File: config.mk
export PLATFORM = asap7
export DESIGN_NAME = ps2_key_decoder
export DESIGN_NICKNAME = d
export VERILOG_FILES = /design/src/rtl/ps2_pkg.sv /design/src/rtl/ps2_key_decoder_frame_rx.sv /design/src/rtl/ps2_key_decoder.sv
export SDC_FILE = /design/constraint.sdc
export NUM_CORES = 1
export LEC_CHECK = 0
export ABC_AREA = 0
export BUFFER_PORTS_ARGS = -buffer_cell BUFx2_ASAP7_75t_R
export CORE_MARGIN = 2
export CORE_UTILIZATION = 40
export CORNER = BC
export DETAILED_ROUTE_END_ITERATION = 10
export HOLD_SLACK_MARGIN = 3.0
export PLACE_DENSITY_LB_ADDON = 0.2
export SLEW_MARGIN = 25
export SYNTH_ARGS = -nofsm -noshare
export SYNTH_HDL_FRONTEND = slang
export SYNTH_HIERARCHICAL = 1
export SYNTH_MINIMUM_KEEP_SIZE = 0
export SYNTH_SLANG_ARGS = --single-unit
File: constraint.sdc
# times in ps, capacitances in fF
create_clock -name clk -period 790 [get_ports clk]
set_input_delay 158 -clock clk [delete_from_list [all_inputs] [get_ports clk]]
set_output_delay 158 -clock clk [all_outputs]
set_load 10 [all_outputs]
File: src/rtl/ps2_pkg.sv
// Shared scan-code constants, key indices and receiver state encoding
// for the PS/2 keyboard front end.
package ps2_pkg;

    localparam logic [7:0] SC_EXT   = 8'hE0;
    localparam logic [7:0] SC_BREAK = 8'hF0;
    localparam logic [7:0] SC_BAT   = 8'hAA;

    localparam logic [7:0] SC_UP    = 8'h75;
    localparam logic [7:0] SC_DOWN  = 8'h72;
    localparam logic [7:0] SC_LEFT  = 8'h6B;
    localparam logic [7:0] SC_RIGHT = 8'h74;

    localparam logic [7:0] SC_W     = 8'h1D;
    localparam logic [7:0] SC_S     = 8'h1B;
    localparam logic [7:0] SC_A     = 8'h1C;
    localparam logic [7:0] SC_D     = 8'h23;
    localparam logic [7:0] SC_SPACE = 8'h29;

    localparam int KEY_UP    = 0;
    localparam int KEY_DOWN  = 1;
    localparam int KEY_LEFT  = 2;
    localparam int KEY_RIGHT = 3;
    localparam int KEY_JUMP  = 4;
    localparam int NUM_KEYS  = 5;

    typedef enum logic [1:0] {
        ST_IDLE,
        ST_DATA,
        ST_PARITY,
        ST_STOP
    } rx_state_t;

    // One-hot key mask for a scan code; all-zero means unmapped.
    function automatic logic [NUM_KEYS-1:0] key_mask(
        input logic       ext,
        input logic [7:0] code
    );
        logic [NUM_KEYS-1:0] m;
        m = '0;
        if (ext) begin
            case (code)
                SC_UP:    m[KEY_UP]    = 1'b1;
                SC_DOWN:  m[KEY_DOWN]  = 1'b1;
                SC_LEFT:  m[KEY_LEFT]  = 1'b1;
                SC_RIGHT: m[KEY_RIGHT] = 1'b1;
                default:  m = '0;
            endcase
        end else begin
            case (code)
                SC_W:     m[KEY_UP]    = 1'b1;
                SC_S:     m[KEY_DOWN]  = 1'b1;
                SC_A:     m[KEY_LEFT]  = 1'b1;
                SC_D:     m[KEY_RIGHT] = 1'b1;
                SC_SPACE: m[KEY_JUMP]  = 1'b1;
                default:  m = '0;
            endcase
        end
        return m;
    endfunction

endpackage

File: src/rtl/ps2_key_decoder_frame_rx.sv
// PS/2 frame receiver: synchronisers, ps2c falling-edge detect,
// frame FSM with parity/stop checks and inactivity timeout.
module ps2_frame_rx
    import ps2_pkg::*;
#(
    parameter int SYNC_STAGES    = 2,
    parameter int TIMEOUT_CYCLES = 200000
) (
    input  logic       clk,
    input  logic       rst,
    input  logic       ps2c,
    input  logic       ps2d,
    output logic [7:0] rx_byte,
    output logic       rx_valid,
    output logic       rx_err
);

    localparam int TW = $clog2(TIMEOUT_CYCLES);
    localparam logic [TW-1:0] TMO_LAST = TW'(TIMEOUT_CYCLES - 1);

    logic [SYNC_STAGES-1:0] c_sync;
    logic [SYNC_STAGES-1:0] d_sync;
    logic                   c_prev;
    logic                   c_s;
    logic                   d_s;
    logic                   fall;

    rx_state_t     state_q, state_d;
    logic [2:0]    cnt_q, cnt_d;
    logic [7:0]    shift_q, shift_d;
    logic          par_q, par_d;
    logic [TW-1:0] tmo_q, tmo_d;
    logic [7:0]    byte_q, byte_d;
    logic          valid_q, valid_d;
    logic          err_q, err_d;

    assign c_s  = c_sync[SYNC_STAGES-1];
    assign d_s  = d_sync[SYNC_STAGES-1];
    assign fall = c_prev & ~c_s;

    // Idle-high reset values keep reset release from faking an edge.
    always_ff @(posedge clk or negedge rst) begin
        if (!rst) begin
            c_sync <= '1;
            d_sync <= '1;
            c_prev <= 1'b1;
        end else begin
            c_sync <= {c_sync[SYNC_STAGES-2:0], ps2c};
            d_sync <= {d_sync[SYNC_STAGES-2:0], ps2d};
            c_prev <= c_s;
        end
    end

    always_ff @(posedge clk or negedge rst) begin
        if (!rst) begin
            state_q <= ST_IDLE;
            cnt_q   <= '0;
            shift_q <= '0;
            par_q   <= 1'b0;
            tmo_q   <= '0;
            byte_q  <= '0;
            valid_q <= 1'b0;
            err_q   <= 1'b0;
        end else begin
            state_q <= state_d;
            cnt_q   <= cnt_d;
            shift_q <= shift_d;
            par_q   <= par_d;
            tmo_q   <= tmo_d;
            byte_q  <= byte_d;
            valid_q <= valid_d;
            err_q   <= err_d;
        end
    end

    always_comb begin
        state_d = state_q;
        cnt_d   = cnt_q;
        shift_d = shift_q;
        par_d   = par_q;
        tmo_d   = tmo_q;
        byte_d  = byte_q;
        valid_d = 1'b0;
        err_d   = 1'b0;
        if (fall) begin
            tmo_d = '0;
            unique case (state_q)
                ST_IDLE: begin
                    if (!d_s) begin
                        state_d = ST_DATA;
                        cnt_d   = '0;
                    end else begin
                        err_d = 1'b1;
                    end
                end
                ST_DATA: begin
                    shift_d = {d_s, shift_q[7:1]};
                    if (cnt_q == 3'd7) begin
                        state_d = ST_PARITY;
                    end else begin
                        cnt_d = cnt_q + 3'd1;
                    end
                end
                ST_PARITY: begin
                    par_d   = d_s;
                    state_d = ST_STOP;
                end
                ST_STOP: begin
                    state_d = ST_IDLE;
                    if (d_s && (^shift_q ^ par_q)) begin
                        valid_d = 1'b1;
                        byte_d  = shift_q;
                    end else begin
                        err_d = 1'b1;
                    end
                end
                default: state_d = ST_IDLE;
            endcase
        end else if (state_q != ST_IDLE) begin
            if (tmo_q == TMO_LAST) begin
                state_d = ST_IDLE;
                tmo_d   = '0;
                err_d   = 1'b1;
            end else begin
                tmo_d = tmo_q + 1'b1;
            end
        end else begin
            tmo_d = '0;
        end
    end

    assign rx_byte  = byte_q;
    assign rx_valid = valid_q;
    assign rx_err   = err_q;

endmodule

File: src/rtl/ps2_key_decoder.sv
// PS/2 keyboard decoder: tracks E0/F0 prefixes and maintains a held-key
// bitmap usable in place of the debounced button bus.
module ps2_key_decoder
    import ps2_pkg::*;
#(
    parameter int SYNC_STAGES    = 2,
    parameter int TIMEOUT_CYCLES = 200000
) (
    input  logic       clk,
    input  logic       rst,
    input  logic       ps2c,
    input  logic       ps2d,
    output logic [4:0] keydown,
    output logic [7:0] scan_code,
    output logic       code_valid,
    output logic       frame_err
);

    logic [7:0] rx_byte;
    logic       rx_valid;
    logic       rx_err;

    logic       ext_q, ext_d;
    logic       brk_q, brk_d;
    logic [4:0] kd_q, kd_d;
    logic [4:0] mask;

    ps2_frame_rx #(
        .SYNC_STAGES   (SYNC_STAGES),
        .TIMEOUT_CYCLES(TIMEOUT_CYCLES)
    ) u_rx (
        .clk     (clk),
        .rst     (rst),
        .ps2c    (ps2c),
        .ps2d    (ps2d),
        .rx_byte (rx_byte),
        .rx_valid(rx_valid),
        .rx_err  (rx_err)
    );

    assign mask = key_mask(ext_q, rx_byte);

    always_comb begin
        ext_d = ext_q;
        brk_d = brk_q;
        kd_d  = kd_q;
        unique case (1'b1)
            rx_err: begin
                ext_d = 1'b0;
                brk_d = 1'b0;
            end
            rx_valid: begin
                if (rx_byte == SC_EXT) begin
                    ext_d = 1'b1;
                end else if (rx_byte == SC_BREAK) begin
                    brk_d = 1'b1;
                end else begin
                    ext_d = 1'b0;
                    brk_d = 1'b0;
                    if (rx_byte == SC_BAT) begin
                        kd_d = '0;
                    end else if (brk_q) begin
                        kd_d = kd_q & ~mask;
                    end else begin
                        kd_d = kd_q | mask;
                    end
                end
            end
            default: ;
        endcase
    end

    always_ff @(posedge clk or negedge rst) begin
        if (!rst) begin
            ext_q <= 1'b0;
            brk_q <= 1'b0;
            kd_q  <= '0;
        end else begin
            ext_q <= ext_d;
            brk_q <= brk_d;
            kd_q  <= kd_d;
        end
    end

    assign keydown    = kd_q;
    assign scan_code  = rx_byte;
    assign code_valid = rx_valid;
    assign frame_err  = rx_err;

endmodule

## Word-level counts from Yosys, hierarchy flattened

Index checks and enable logic that the tools add are counted.

- Add/sub/neg operators: 2
- Equality and inequality tests: 23
- Multiplexer cells: 39
- Bitwise gates (word level): 8
- Reductions and logical operators: 16

Operator list:

| operator | count |
|---|---|
| $mux W18 | 3 |
| $eq A8 B7 Y1 const B | 4 |
| $eq A8 B5 Y1 const B | 3 |
| $eq A8 B8 Y1 const B | 3 |
| $mux W1 | 21 |
| $add A18 B1 Y18 const B | 1 |
| $eq A18 B18 Y1 const B | 1 |
| $eq A8 B6 Y1 const B | 2 |
| $mux W5 | 3 |
| $mux W2 | 5 |
| $reduce_bool A2 Y1 | 5 |
| $ne A3 B3 Y1 const B | 3 |
| $pmux W2 S4 | 1 |
| $reduce_and A2 Y1 | 4 |
| $reduce_and A4 Y1 | 2 |
| $reduce_xor A8 Y1 | 1 |
| $mux W3 | 2 |
| $ne A2 B2 Y1 const B | 3 |
| $pmux W1 S2 | 3 |
| $pmux W3 S2 | 1 |
| $reduce_and A3 Y1 | 2 |
| $and A5 B5 Y5 | 1 |
| $not A5 Y5 | 1 |
| $or A5 B5 Y5 | 1 |
| other kinds (9) | 12 |

- Bits in registers: 54
- Output and inout bits: 15

## Depth between registers and ports, before layout

Gate-level depths: netlist of the first run.

- Word-level depth: 7
- Depth in mapped cells: 7
- Gate-level depth less buffers: 6

## Hierarchy

The synthesis of the first run kept the hierarchy.

By module, submodules not included:

| module | instances | cells each | area an instance (sq um) | seq. area each (sq um) |
|---|---|---|---|---|
| ps2_frame_rx | 1 | 213 | 33.126 | 17.817 |
| ps2_key_decoder | 1 | 72 | 8.748 | 2.654 |

## Least setup slack after synthesis of the first run

Ideal clock, no wire load.

- Path type: register to register
- From: register u_rx.tmo_q[0]
- To: register u_rx.tmo_q[17]
- Library setup time: 14.6 ps
- Data arrival time: 243.1 ps
- Setup slack: 532.4 ps
- Stages on the path, launching flop included: 7
- Period minus slack after synthesis: 257.6 ps
- Path through: DFFASRHQNx1 OR5x1 OR4x2 OR5x1 OR3x1 XOR2x2 AND2x4

- Cells in the longest elaborated chain, start to end: 4
- Elaborated cells between the ends (all ways): 5
- Classes of those cells: add/sub: 1; eq/ne: 1; mux: 3

Ends and longest elaborated chain:

| element | RTL line | text |
|---|---|---|
| from (decl) | ps2_key_decoder_frame_rx.sv:32 | `logic [TW-1:0] tmo_q, tmo_d;` |
| from (signal assigned) | ps2_key_decoder_frame_rx.sv:69 | `tmo_q <= tmo_d;` |
| $add A18 B1 Y18 / $eq A18 B18 Y1 (equally long branches) | ps2_key_decoder_frame_rx.sv:125, ps2_key_decoder_frame_rx.sv:120 |  |
| $mux W18 (*) | ps2_key_decoder_frame_rx.sv:120 | `if (tmo_q == TMO_LAST) begin` |
| $mux W18 (*) | ps2_key_decoder_frame_rx.sv:119 | `end else if (state_q != ST_IDLE) begin` |
| $mux W18 (*) | ps2_key_decoder_frame_rx.sv:85 | `if (fall) begin` |
| named net u_rx.tmo_d[17] | ps2_key_decoder_frame_rx.sv:32 |  |

The timed path passes the listed nets; every way through them passes the cells marked *.
A chain may end at the register's enable or synchronous reset.

## Worst setup path in the final report of the first run

- From: register u_rx.byte_q[0] (netlist: u_rx/rx_byte[0])
- To: output port scan_code[0]

RTL lines:

| element | RTL line | text |
|---|---|---|
| from (decl) | ps2_key_decoder_frame_rx.sv:33 | `logic [7:0] byte_q, byte_d;` |
| from (signal assigned) | ps2_key_decoder_frame_rx.sv:70 | `byte_q <= byte_d;` |
| to (decl) | ps2_key_decoder.sv:14 | `output logic [7:0] scan_code,` |

No word-level cell between the ends.

==> run_summary.xml, run 1 <==
<?xml version="1.0" encoding="UTF-8"?>
<metrics>
  <group name="outcome">
    <metric name="status" unit="">finished, final reports clean</metric>
  </group>
  <group name="critical_path">
    <metric name="crit_start" unit="">u_rx/rx_byte[0]$_DFFE_PN0P_</metric>
    <metric name="cell_with_the_largest_stage_delay_on_the_worst_path" unit="">DFFASRHQNx1_ASAP7_75t_R</metric>
    <metric name="endpoint_kind" unit="">output port</metric>
    <metric name="crit-reg2reg-launch" unit="">u_rx/tmo_q[0]$_DFF_PN0_</metric>
    <metric name="maximum_fanout_count_along_the_critical_path" unit="">9</metric>
    <metric name="crit_path_start_kind" unit="">flop</metric>
    <metric name="timing.critical_path.buf_inv" unit="">2</metric>
    <metric name="path_delay_family" unit="">buffers and inverters</metric>
    <metric name="timing.critical_path.required" unit="ps">632</metric>
    <metric name="timing.setup.critical_path_class" unit="">reg2out</metric>
    <metric name="worst_ep_arrival_time" unit="ps">149</metric>
    <metric name="cp_slowest_stage_delay" unit="ps">43</metric>
    <metric name="ordered_cell_list_for_the_critical_path" unit="">INVx1, BUFx2</metric>
  </group>
  <group name="synth">
    <metric name="yosys_register_bits" unit="">54</metric>
    <metric name="yosys-top-cells-area" unit="">DFFASRHQNx1_ASAP7_75t_R 49%, OA21x2_ASAP7_75t_R 5.4%, INVx1_ASAP7_75t_R 4.9%</metric>
    <metric name="synthFlopType" unit="">DFFASRHQNx1_ASAP7_75t_R</metric>
    <metric name="yosysWarnings" unit="">33</metric>
    <metric name="yosys.cell_count.top_type" unit="">DFFASRHQNx1_ASAP7_75t_R</metric>
    <metric name="area_share_of_the_largest_cell_type_after_synthesis" unit="%">48.9</metric>
    <metric name="synth_common_cells" unit="">54 x DFFASRHQNx1_ASAP7_75t_R, 47 x INVx1_ASAP7_75t_R, 22 x AND3x1_ASAP7_75t_R, 22 x OA21x2_ASAP7_75t_R, 20 x OR4x1_ASAP7_75t_R</metric>
    <metric name="synthDistinctLibCells" unit="">34</metric>
    <metric name="synth_area_leader_cell" unit="">DFFASRHQNx1_ASAP7_75t_R</metric>
    <metric name="seq_area_frac_synth" unit="%">48.9</metric>
    <metric name="avgSynthCellArea" unit="um^2">0.147</metric>
    <metric name="synthArstFlopShare" unit="%">100</metric>
    <metric name="post_synth_inst_count" unit="">285</metric>
    <metric name="synthesized_area" unit="um^2">41.9</metric>
  </group>
  <group name="global_route">
    <metric name="globalRouteTotalUtil" unit="%">4.40</metric>
    <metric name="overflow" unit="">0</metric>
    <metric name="grt_first_pass_wirelength" unit="mm">1.17</metric>
    <metric name="largest_net_degree_at_the_start_of_global_routing" unit="">55</metric>
    <metric name="number_of_global_route_vias_before_repair" unit="">2480</metric>
  </group>
  <group name="routing">
    <metric name="drt-wirelength-per-cell" unit="um">1.63</metric>
    <metric name="viasPerCell" unit="">6.41</metric>
    <metric name="drt.antenna.violating_nets" unit="">0</metric>
    <metric name="drc" unit="">0</metric>
    <metric name="drt_first_pass_iters" unit="">3</metric>
    <metric name="drt-total-wl" unit="um">701</metric>
    <metric name="vias_after_detailed_routing" unit="">2749</metric>
    <metric name="drt-initial-drc-count" unit="">55</metric>
  </group>
  <group name="sta">
    <metric name="postLayoutSetupSlackWorst" unit="ps">483</metric>
    <metric name="finalWorstPathRequiredPeriod" unit="ps">307</metric>
    <metric name="fin_tns_setup" unit="ps">0</metric>
    <metric name="rsz0062_at_grt" unit="">no</metric>
    <metric name="finalSetupViolCount" unit="">0</metric>
    <metric name="worst_hold_slack" unit="ps">31.2</metric>
    <metric name="min_period_over_period" unit="%">38.9</metric>
    <metric name="slew_headroom" unit="%">58.7</metric>
    <metric name="hold_violations" unit="">0</metric>
    <metric name="maxSlewViolCount" unit="">0</metric>
    <metric name="clock-skew-final" unit="ps">4.28</metric>
    <metric name="clock.fmax" unit="GHz">3.26</metric>
    <metric name="worst-slew-pin-transition" unit="ps">132</metric>
  </group>
  <group name="placement">
    <metric name="post-dp-hpwl" unit="um">513</metric>
    <metric name="port_buffers" unit="">18</metric>
    <metric name="place.gp.congestion" unit="">0.540</metric>
    <metric name="dpl-instance-area" unit="um^2">47.0</metric>
    <metric name="pre_cts_ws" unit="ps">524</metric>
  </group>
  <group name="cts">
    <metric name="cts-root-to-sink-buffers" unit="">2</metric>
    <metric name="total_number_of_h_tree_levels" unit="">2</metric>
    <metric name="clkTransAtPathRegs" unit="ps">31</metric>
    <metric name="ctsRootBufferMaster" unit="">BUFx2_ASAP7_75t_R</metric>
    <metric name="tritoncts.num_buffers" unit="">5</metric>
    <metric name="clkLatencyLatePin" unit="ps">42</metric>
    <metric name="tritoncts_num_sinks" unit="">54</metric>
    <metric name="cts-resized-gates" unit="">0</metric>
    <metric name="cts_hold_buffers" unit="">0</metric>
    <metric name="buffer_count_from_post_cts_setup_fixing" unit="">0</metric>
    <metric name="tritoncts" unit="">done</metric>
  </group>
  <group name="pwr">
    <metric name="power.static_leakage" unit="nW">21.3</metric>
    <metric name="p_total" unit="W">0.000404</metric>
    <metric name="power.ir.vdd_worst" unit="mV">3.85</metric>
    <metric name="power_density_over_cell_area" unit="nW/um^2">8490</metric>
  </group>
  <group name="floorplan">
    <metric name="num_io_pins" unit="">19</metric>
    <metric name="placement_row_count" unit="">37</metric>
    <metric name="fp.dieArea" unit="um^2">203</metric>
    <metric name="die_height" unit="um">14.2</metric>
    <metric name="core_area" unit="um^2">101</metric>
    <metric name="initial_core_util" unit="%">41.3</metric>
    <metric name="dieWidth" unit="um">14.2</metric>
  </group>
  <group name="finish">
    <metric name="synthToLayoutAreaGrowth" unit="%">13.6</metric>
    <metric name="num_antenna_cells" unit="">0</metric>
    <metric name="finalInstanceArea" unit="um^2">47.6</metric>
    <metric name="fillCellCount" unit="">529</metric>
    <metric name="nets" unit="">359</metric>
    <metric name="drive_gt1_share" unit="%">22.3</metric>
  </group>
  <group name="worst_hold_path">
    <metric name="min_path_type" unit="">reg2reg</metric>
    <metric name="hold_start" unit="">u_rx/d_sync[0]$_DFF_PN1_</metric>
  </group>
  <group name="flow_run">
    <metric name="maxCapViolCount" unit="">0</metric>
  </group>
</metrics>
==> report_power, final <==
| group | switching, W | internal [W] | leakage, nW |
|---|---|---|---|
| registers | 0.0000229 | 0.000112 | 5.88 |
| clock network | 0.0000297 | 0.0000119 | 0.304 |
| logic | 0.000132 | 0.0000952 | 15.1 |
==> placed cells by master, fill, tap and decap left out, drive strengths merged <==
cell type  instances
DFFASRHQN         54
TIEHI             54
INV               47
BUF               26
OA21              22
AND3              22
OR4               21
NAND2             20
OR3               14
OAI21              9
XNOR2              9
OR5                7
OR2                7
NOR2               6
XOR2               5
AO221              5
AND5               4
AO21               4
AND4               4
AO22               3
OAI22              3
AOI21              3
AND2               3
NOR3               1
AO32               1
OA211              1
==> flip-flops by register name, indices dropped and copies added (netlist names), 2 cells and up <==
| signal | cells |
|---|---|
| keydown | 5 |
| u_rx/c_sync | 2 |
| u_rx/cnt_q | 3 |
| u_rx/d_sync | 2 |
| u_rx/rx_byte | 8 |
| u_rx/shift_q | 8 |
| u_rx/state_q | 2 |
| u_rx/tmo_q | 18 |
==> metrics by stage <==
| stage | util (%) | std cells |
|---|---|---|
| finish | 46.9 | 429 |
| global route | 46.9 | 429 |
| CTS | 46.9 | 429 |
| detailed placement | 46.4 | 422 |
| global placement | 46.4 | 422 |
| floorplan | - | 337 |
==> metal layers <==
metal | share of wire (%) | routed length (um) | global-route usage (%) | up-vias
M3 | 47 | 330 | 8.31 | 94
M2 | 45 | 318 | 10.7 | 1572
M7 | 0 | 0 | 0 | -
M4 | 5.8 | 41 | 1.37 | 11
M5 | 1.6 | 11 | 1.08 | 0
M6 | 0 | 0 | 0 | 0
M1 | - | - | - | 1072
==> logic make-up (layout without fill, tap and decap cells) <==
group | Yosys count | after routing | synth area share, %
AND/OR/NAND/NOR | 109 | 109 | 25.2
flip-flops | 54 | 54 | 48.9
buffers and inverters | 55 | 73 | 6.48
other | 2 | 54 | 0.209
XOR/XNOR | 14 | 14 | 5.36
AO/OA/AOI/OAI | 51 | 51 | 13.9
==> area by class of cell <==
class                   count  area [um^2]  area share (%)
inverters                  47         2.06            4.32
tie cells                  54         2.36            4.97
clock buffers               7        0.510            1.07
well taps                  74         2.16            4.54
multi-input cells         174         18.6            39.1
repair buffers             19         1.40            2.94
flip-flops and latches     54         20.5            43.0
==> final timing paths <==
path | end | depth (start not counted) | slack (ps)
hold reg to reg | u_rx/d_sync[1]$_DFF_PN1_ | 1 | 31
max in group asynchronous | u_rx/c_sync[0]$_DFF_PN1_ | 2 | 587
hold / removal | u_rx/d_sync[1]$_DFF_PN1_ | 1 | 31
setup reg to reg | u_rx/tmo_q[17]$_DFF_PN0_ | 6 | 518
setup / recovery | scan_code[0] | 2 | 483
min in group asynchronous | u_rx/tmo_q[8]$_DFF_PN0_ | 2 | 143
(Power assumes the default switching activity.)
==> run 2: changes to the inputs <==
==> constraint.sdc (replaced) <==
# times in ps, capacitances in fF
create_clock -name clk -period 280 [get_ports clk]
set_input_delay 56 -clock clk [delete_from_list [all_inputs] [get_ports clk]]
set_output_delay 56 -clock clk [all_outputs]
set_load 10 [all_outputs]
==> run 2 against run 1 <==
  * Wire length is 2.1% higher
  * Sequential power grew to 2.8 times the previous value
  * Largest cell class unchanged
  * Setup slack worse by 470 ps
  * Hold slack worse by 22 ps
  * Cell area is 1.2% higher
  * Critical path type is now reg2reg
  * Sequential share of layout area is 0.52 points lower
  * Critical path depth is 4 higher
  * Die area stayed put
  * Register-to-register slack worse by 500 ps
  * Sequential cell count stayed put
==> run_summary.xml, run 2 (synthesis results as in run 1) <==
<?xml version="1.0" encoding="UTF-8"?>
<metrics>
  <group name="outcome">
    <metric name="status" unit="">finished, final reports clean</metric>
  </group>
  <group name="finish">
    <metric name="fillCellCount" unit="">523</metric>
    <metric name="num_antenna_cells" unit="">0</metric>
    <metric name="finalInstanceArea" unit="um^2">48.1</metric>
    <metric name="largest_register_ff_count" unit="">18</metric>
    <metric name="largest_register" unit="">u_rx/tmo_q</metric>
    <metric name="drive_gt1_share" unit="%">22.9</metric>
    <metric name="synthToLayoutAreaGrowth" unit="%">15.0</metric>
    <metric name="layout_common_cells" unit="">54 x DFFASRHQNx1_ASAP7_75t_R, 54 x TIEHIx1_ASAP7_75t_R, 47 x INVx1_ASAP7_75t_R, 23 x BUFx2_ASAP7_75t_R</metric>
    <metric name="nets" unit="">362</metric>
  </group>
  <group name="floorplan">
    <metric name="die_height" unit="um">14.2</metric>
    <metric name="initial_core_util" unit="%">41.3</metric>
    <metric name="fp.dieArea" unit="um^2">203</metric>
    <metric name="dieWidth" unit="um">14.2</metric>
    <metric name="core_area" unit="um^2">101</metric>
    <metric name="num_io_pins" unit="">19</metric>
    <metric name="placement_row_count" unit="">37</metric>
  </group>
  <group name="critical_path">
    <metric name="worst_ep_arrival_time" unit="ps">293</metric>
    <metric name="maximum_fanout_count_along_the_critical_path" unit="">5</metric>
    <metric name="crit_path_start_kind" unit="">flop</metric>
    <metric name="crit_start" unit="">u_rx/tmo_q[1]$_DFF_PN0_</metric>
    <metric name="timing.critical_path.required" unit="ps">310</metric>
    <metric name="endpoint_kind" unit="">flop</metric>
    <metric name="crit-reg2reg-launch" unit="">u_rx/tmo_q[1]$_DFF_PN0_</metric>
    <metric name="timing.setup.critical_path_class" unit="">reg2reg</metric>
  </group>
  <group name="cts">
    <metric name="cts_hold_buffers" unit="">0</metric>
    <metric name="clkTransAtPathRegs" unit="ps">34</metric>
    <metric name="cts-resized-gates" unit="">0</metric>
    <metric name="buffer_count_from_post_cts_setup_fixing" unit="">0</metric>
    <metric name="tritoncts.num_buffers" unit="">5</metric>
    <metric name="total_number_of_h_tree_levels" unit="">2</metric>
    <metric name="clkLatencyLatePin" unit="ps">43</metric>
    <metric name="ctsRootBufferMaster" unit="">BUFx2_ASAP7_75t_R</metric>
    <metric name="tritoncts_num_sinks" unit="">54</metric>
    <metric name="tritoncts" unit="">done</metric>
    <metric name="cts-root-to-sink-buffers" unit="">2</metric>
  </group>
  <group name="placement">
    <metric name="port_buffers" unit="">18</metric>
    <metric name="place.gp.congestion" unit="">0.534</metric>
    <metric name="dpl-instance-area" unit="um^2">47.3</metric>
    <metric name="post-dp-hpwl" unit="um">539</metric>
  </group>
  <group name="routing">
    <metric name="drt-total-wl" unit="um">716</metric>
    <metric name="drt-wirelength-per-cell" unit="um">1.66</metric>
    <metric name="drt.antenna.violating_nets" unit="">0</metric>
    <metric name="drt-initial-drc-count" unit="">103</metric>
    <metric name="drc" unit="">0</metric>
    <metric name="viasPerCell" unit="">6.55</metric>
    <metric name="vias_after_detailed_routing" unit="">2829</metric>
    <metric name="drt_first_pass_iters" unit="">4</metric>
  </group>
  <group name="sta">
    <metric name="worst-slew-pin-transition" unit="ps">100</metric>
    <metric name="maxSlewViolCount" unit="">0</metric>
    <metric name="min_period_over_period" unit="%">93.7</metric>
    <metric name="finalWorstPathRequiredPeriod" unit="ps">262</metric>
    <metric name="rsz0062_at_grt" unit="">no</metric>
    <metric name="clock.fmax" unit="GHz">3.81</metric>
    <metric name="finalSetupViolCount" unit="">0</metric>
    <metric name="hold_violations" unit="">0</metric>
    <metric name="worst_hold_slack" unit="ps">9.27</metric>
    <metric name="clock-skew-final" unit="ps">4.75</metric>
    <metric name="slew_headroom" unit="%">68.6</metric>
    <metric name="fin_tns_setup" unit="ps">0</metric>
  </group>
  <group name="global_route">
    <metric name="largest_net_degree_at_the_start_of_global_routing" unit="">26</metric>
    <metric name="grt_first_pass_wirelength" unit="mm">1.18</metric>
    <metric name="overflow" unit="">0</metric>
    <metric name="globalRouteTotalUtil" unit="%">4.44</metric>
    <metric name="number_of_global_route_vias_before_repair" unit="">2506</metric>
  </group>
  <group name="flow_run">
    <metric name="maxCapViolCount" unit="">0</metric>
  </group>
  <group name="worst_hold_path">
    <metric name="hold_start" unit="">ps2c</metric>
    <metric name="min_path_type" unit="">in2reg</metric>
  </group>
  <group name="pwr">
    <metric name="power.ir.vdd_worst" unit="mV">11.4</metric>
    <metric name="p_total" unit="W">0.00119</metric>
    <metric name="power_density_over_cell_area" unit="nW/um^2">24700</metric>
    <metric name="power.static_leakage" unit="nW">22.0</metric>
  </group>
</metrics>
-- run 2: cell types whose count changed in the layout (fill, tap and decap cells not counted) --
cell	previous run	this run
BUFx3_ASAP7_75t_R	1	4
BUFx12_ASAP7_75t_R	0	2
BUFx2_ASAP7_75t_R	25	23
-- run 2: routing by layer --
metal  global-route usage [%]  up-vias  wire (um)
M1                          -     1078          -
M2                       10.6     1600        297
M3                       8.52      140        353
M4                       1.37       11         52
M5                       1.22        0         12
M6                          0        0          0
M7                          0        -          0
-- run 2: area by class of cell --
class / count / area [um^2] / share of cell area (%)
clock buffers: 7 / 0.831 / 1.73
inverters: 47 / 2.06 / 4.27
multi-input cells: 174 / 18.6 / 38.6
flip-flops and latches: 54 / 20.5 / 42.5
well taps: 74 / 2.16 / 4.48
tie cells: 54 / 2.36 / 4.91
repair buffers: 22 / 1.66 / 3.45
-- run 2: path summary, 6_finish.rpt --
path	endpoint	slack, ps	cells after the start
setup / recovery	u_rx/tmo_q[17]$_DFF_PN0_	18	6
hold / removal	u_rx/c_sync[0]$_DFF_PN1_	9	1
setup reg to reg	u_rx/tmo_q[17]$_DFF_PN0_	18	6
hold reg to reg	u_rx/d_sync[1]$_DFF_PN1_	32	1
max in group asynchronous	u_rx/rx_err$_DFF_PN0_	196	2
min in group asynchronous	u_rx/tmo_q[10]$_DFF_PN0_	20	1
-- run 2: worst max-delay path: stages, from the launching register on --
cell and delay [ps]:
DFFASRHQNx1_ASAP7_75t_R 57, OR5x1_ASAP7_75t_R 47, OR4x2_ASAP7_75t_R 41, OR5x1_ASAP7_75t_R 38
OR3x1_ASAP7_75t_R 26, XOR2x2_ASAP7_75t_R 27, AND2x4_ASAP7_75t_R 13
-- run 2: stage by stage --
| stage | setup WS, ps | instances | utilization, % |
|---|---|---|---|
| after floorplan | 22.4 | 337 | - |
| after global placement | 28.8 | 425 | 46.7 |
| after detailed placement | 25.9 | 425 | 46.7 |
| after CTS | 20.2 | 432 | 47.5 |
| after global routing | 13.9 | 432 | 47.5 |
| final | 17.6 | 432 | 47.5 |
-- run 2: where the power goes --
group          leakage, nW  switching [W]  internal [W]
Clock                0.674      0.0000885     0.0000731
Sequential            5.88      0.0000620      0.000317
Combinational         15.4       0.000376      0.000272
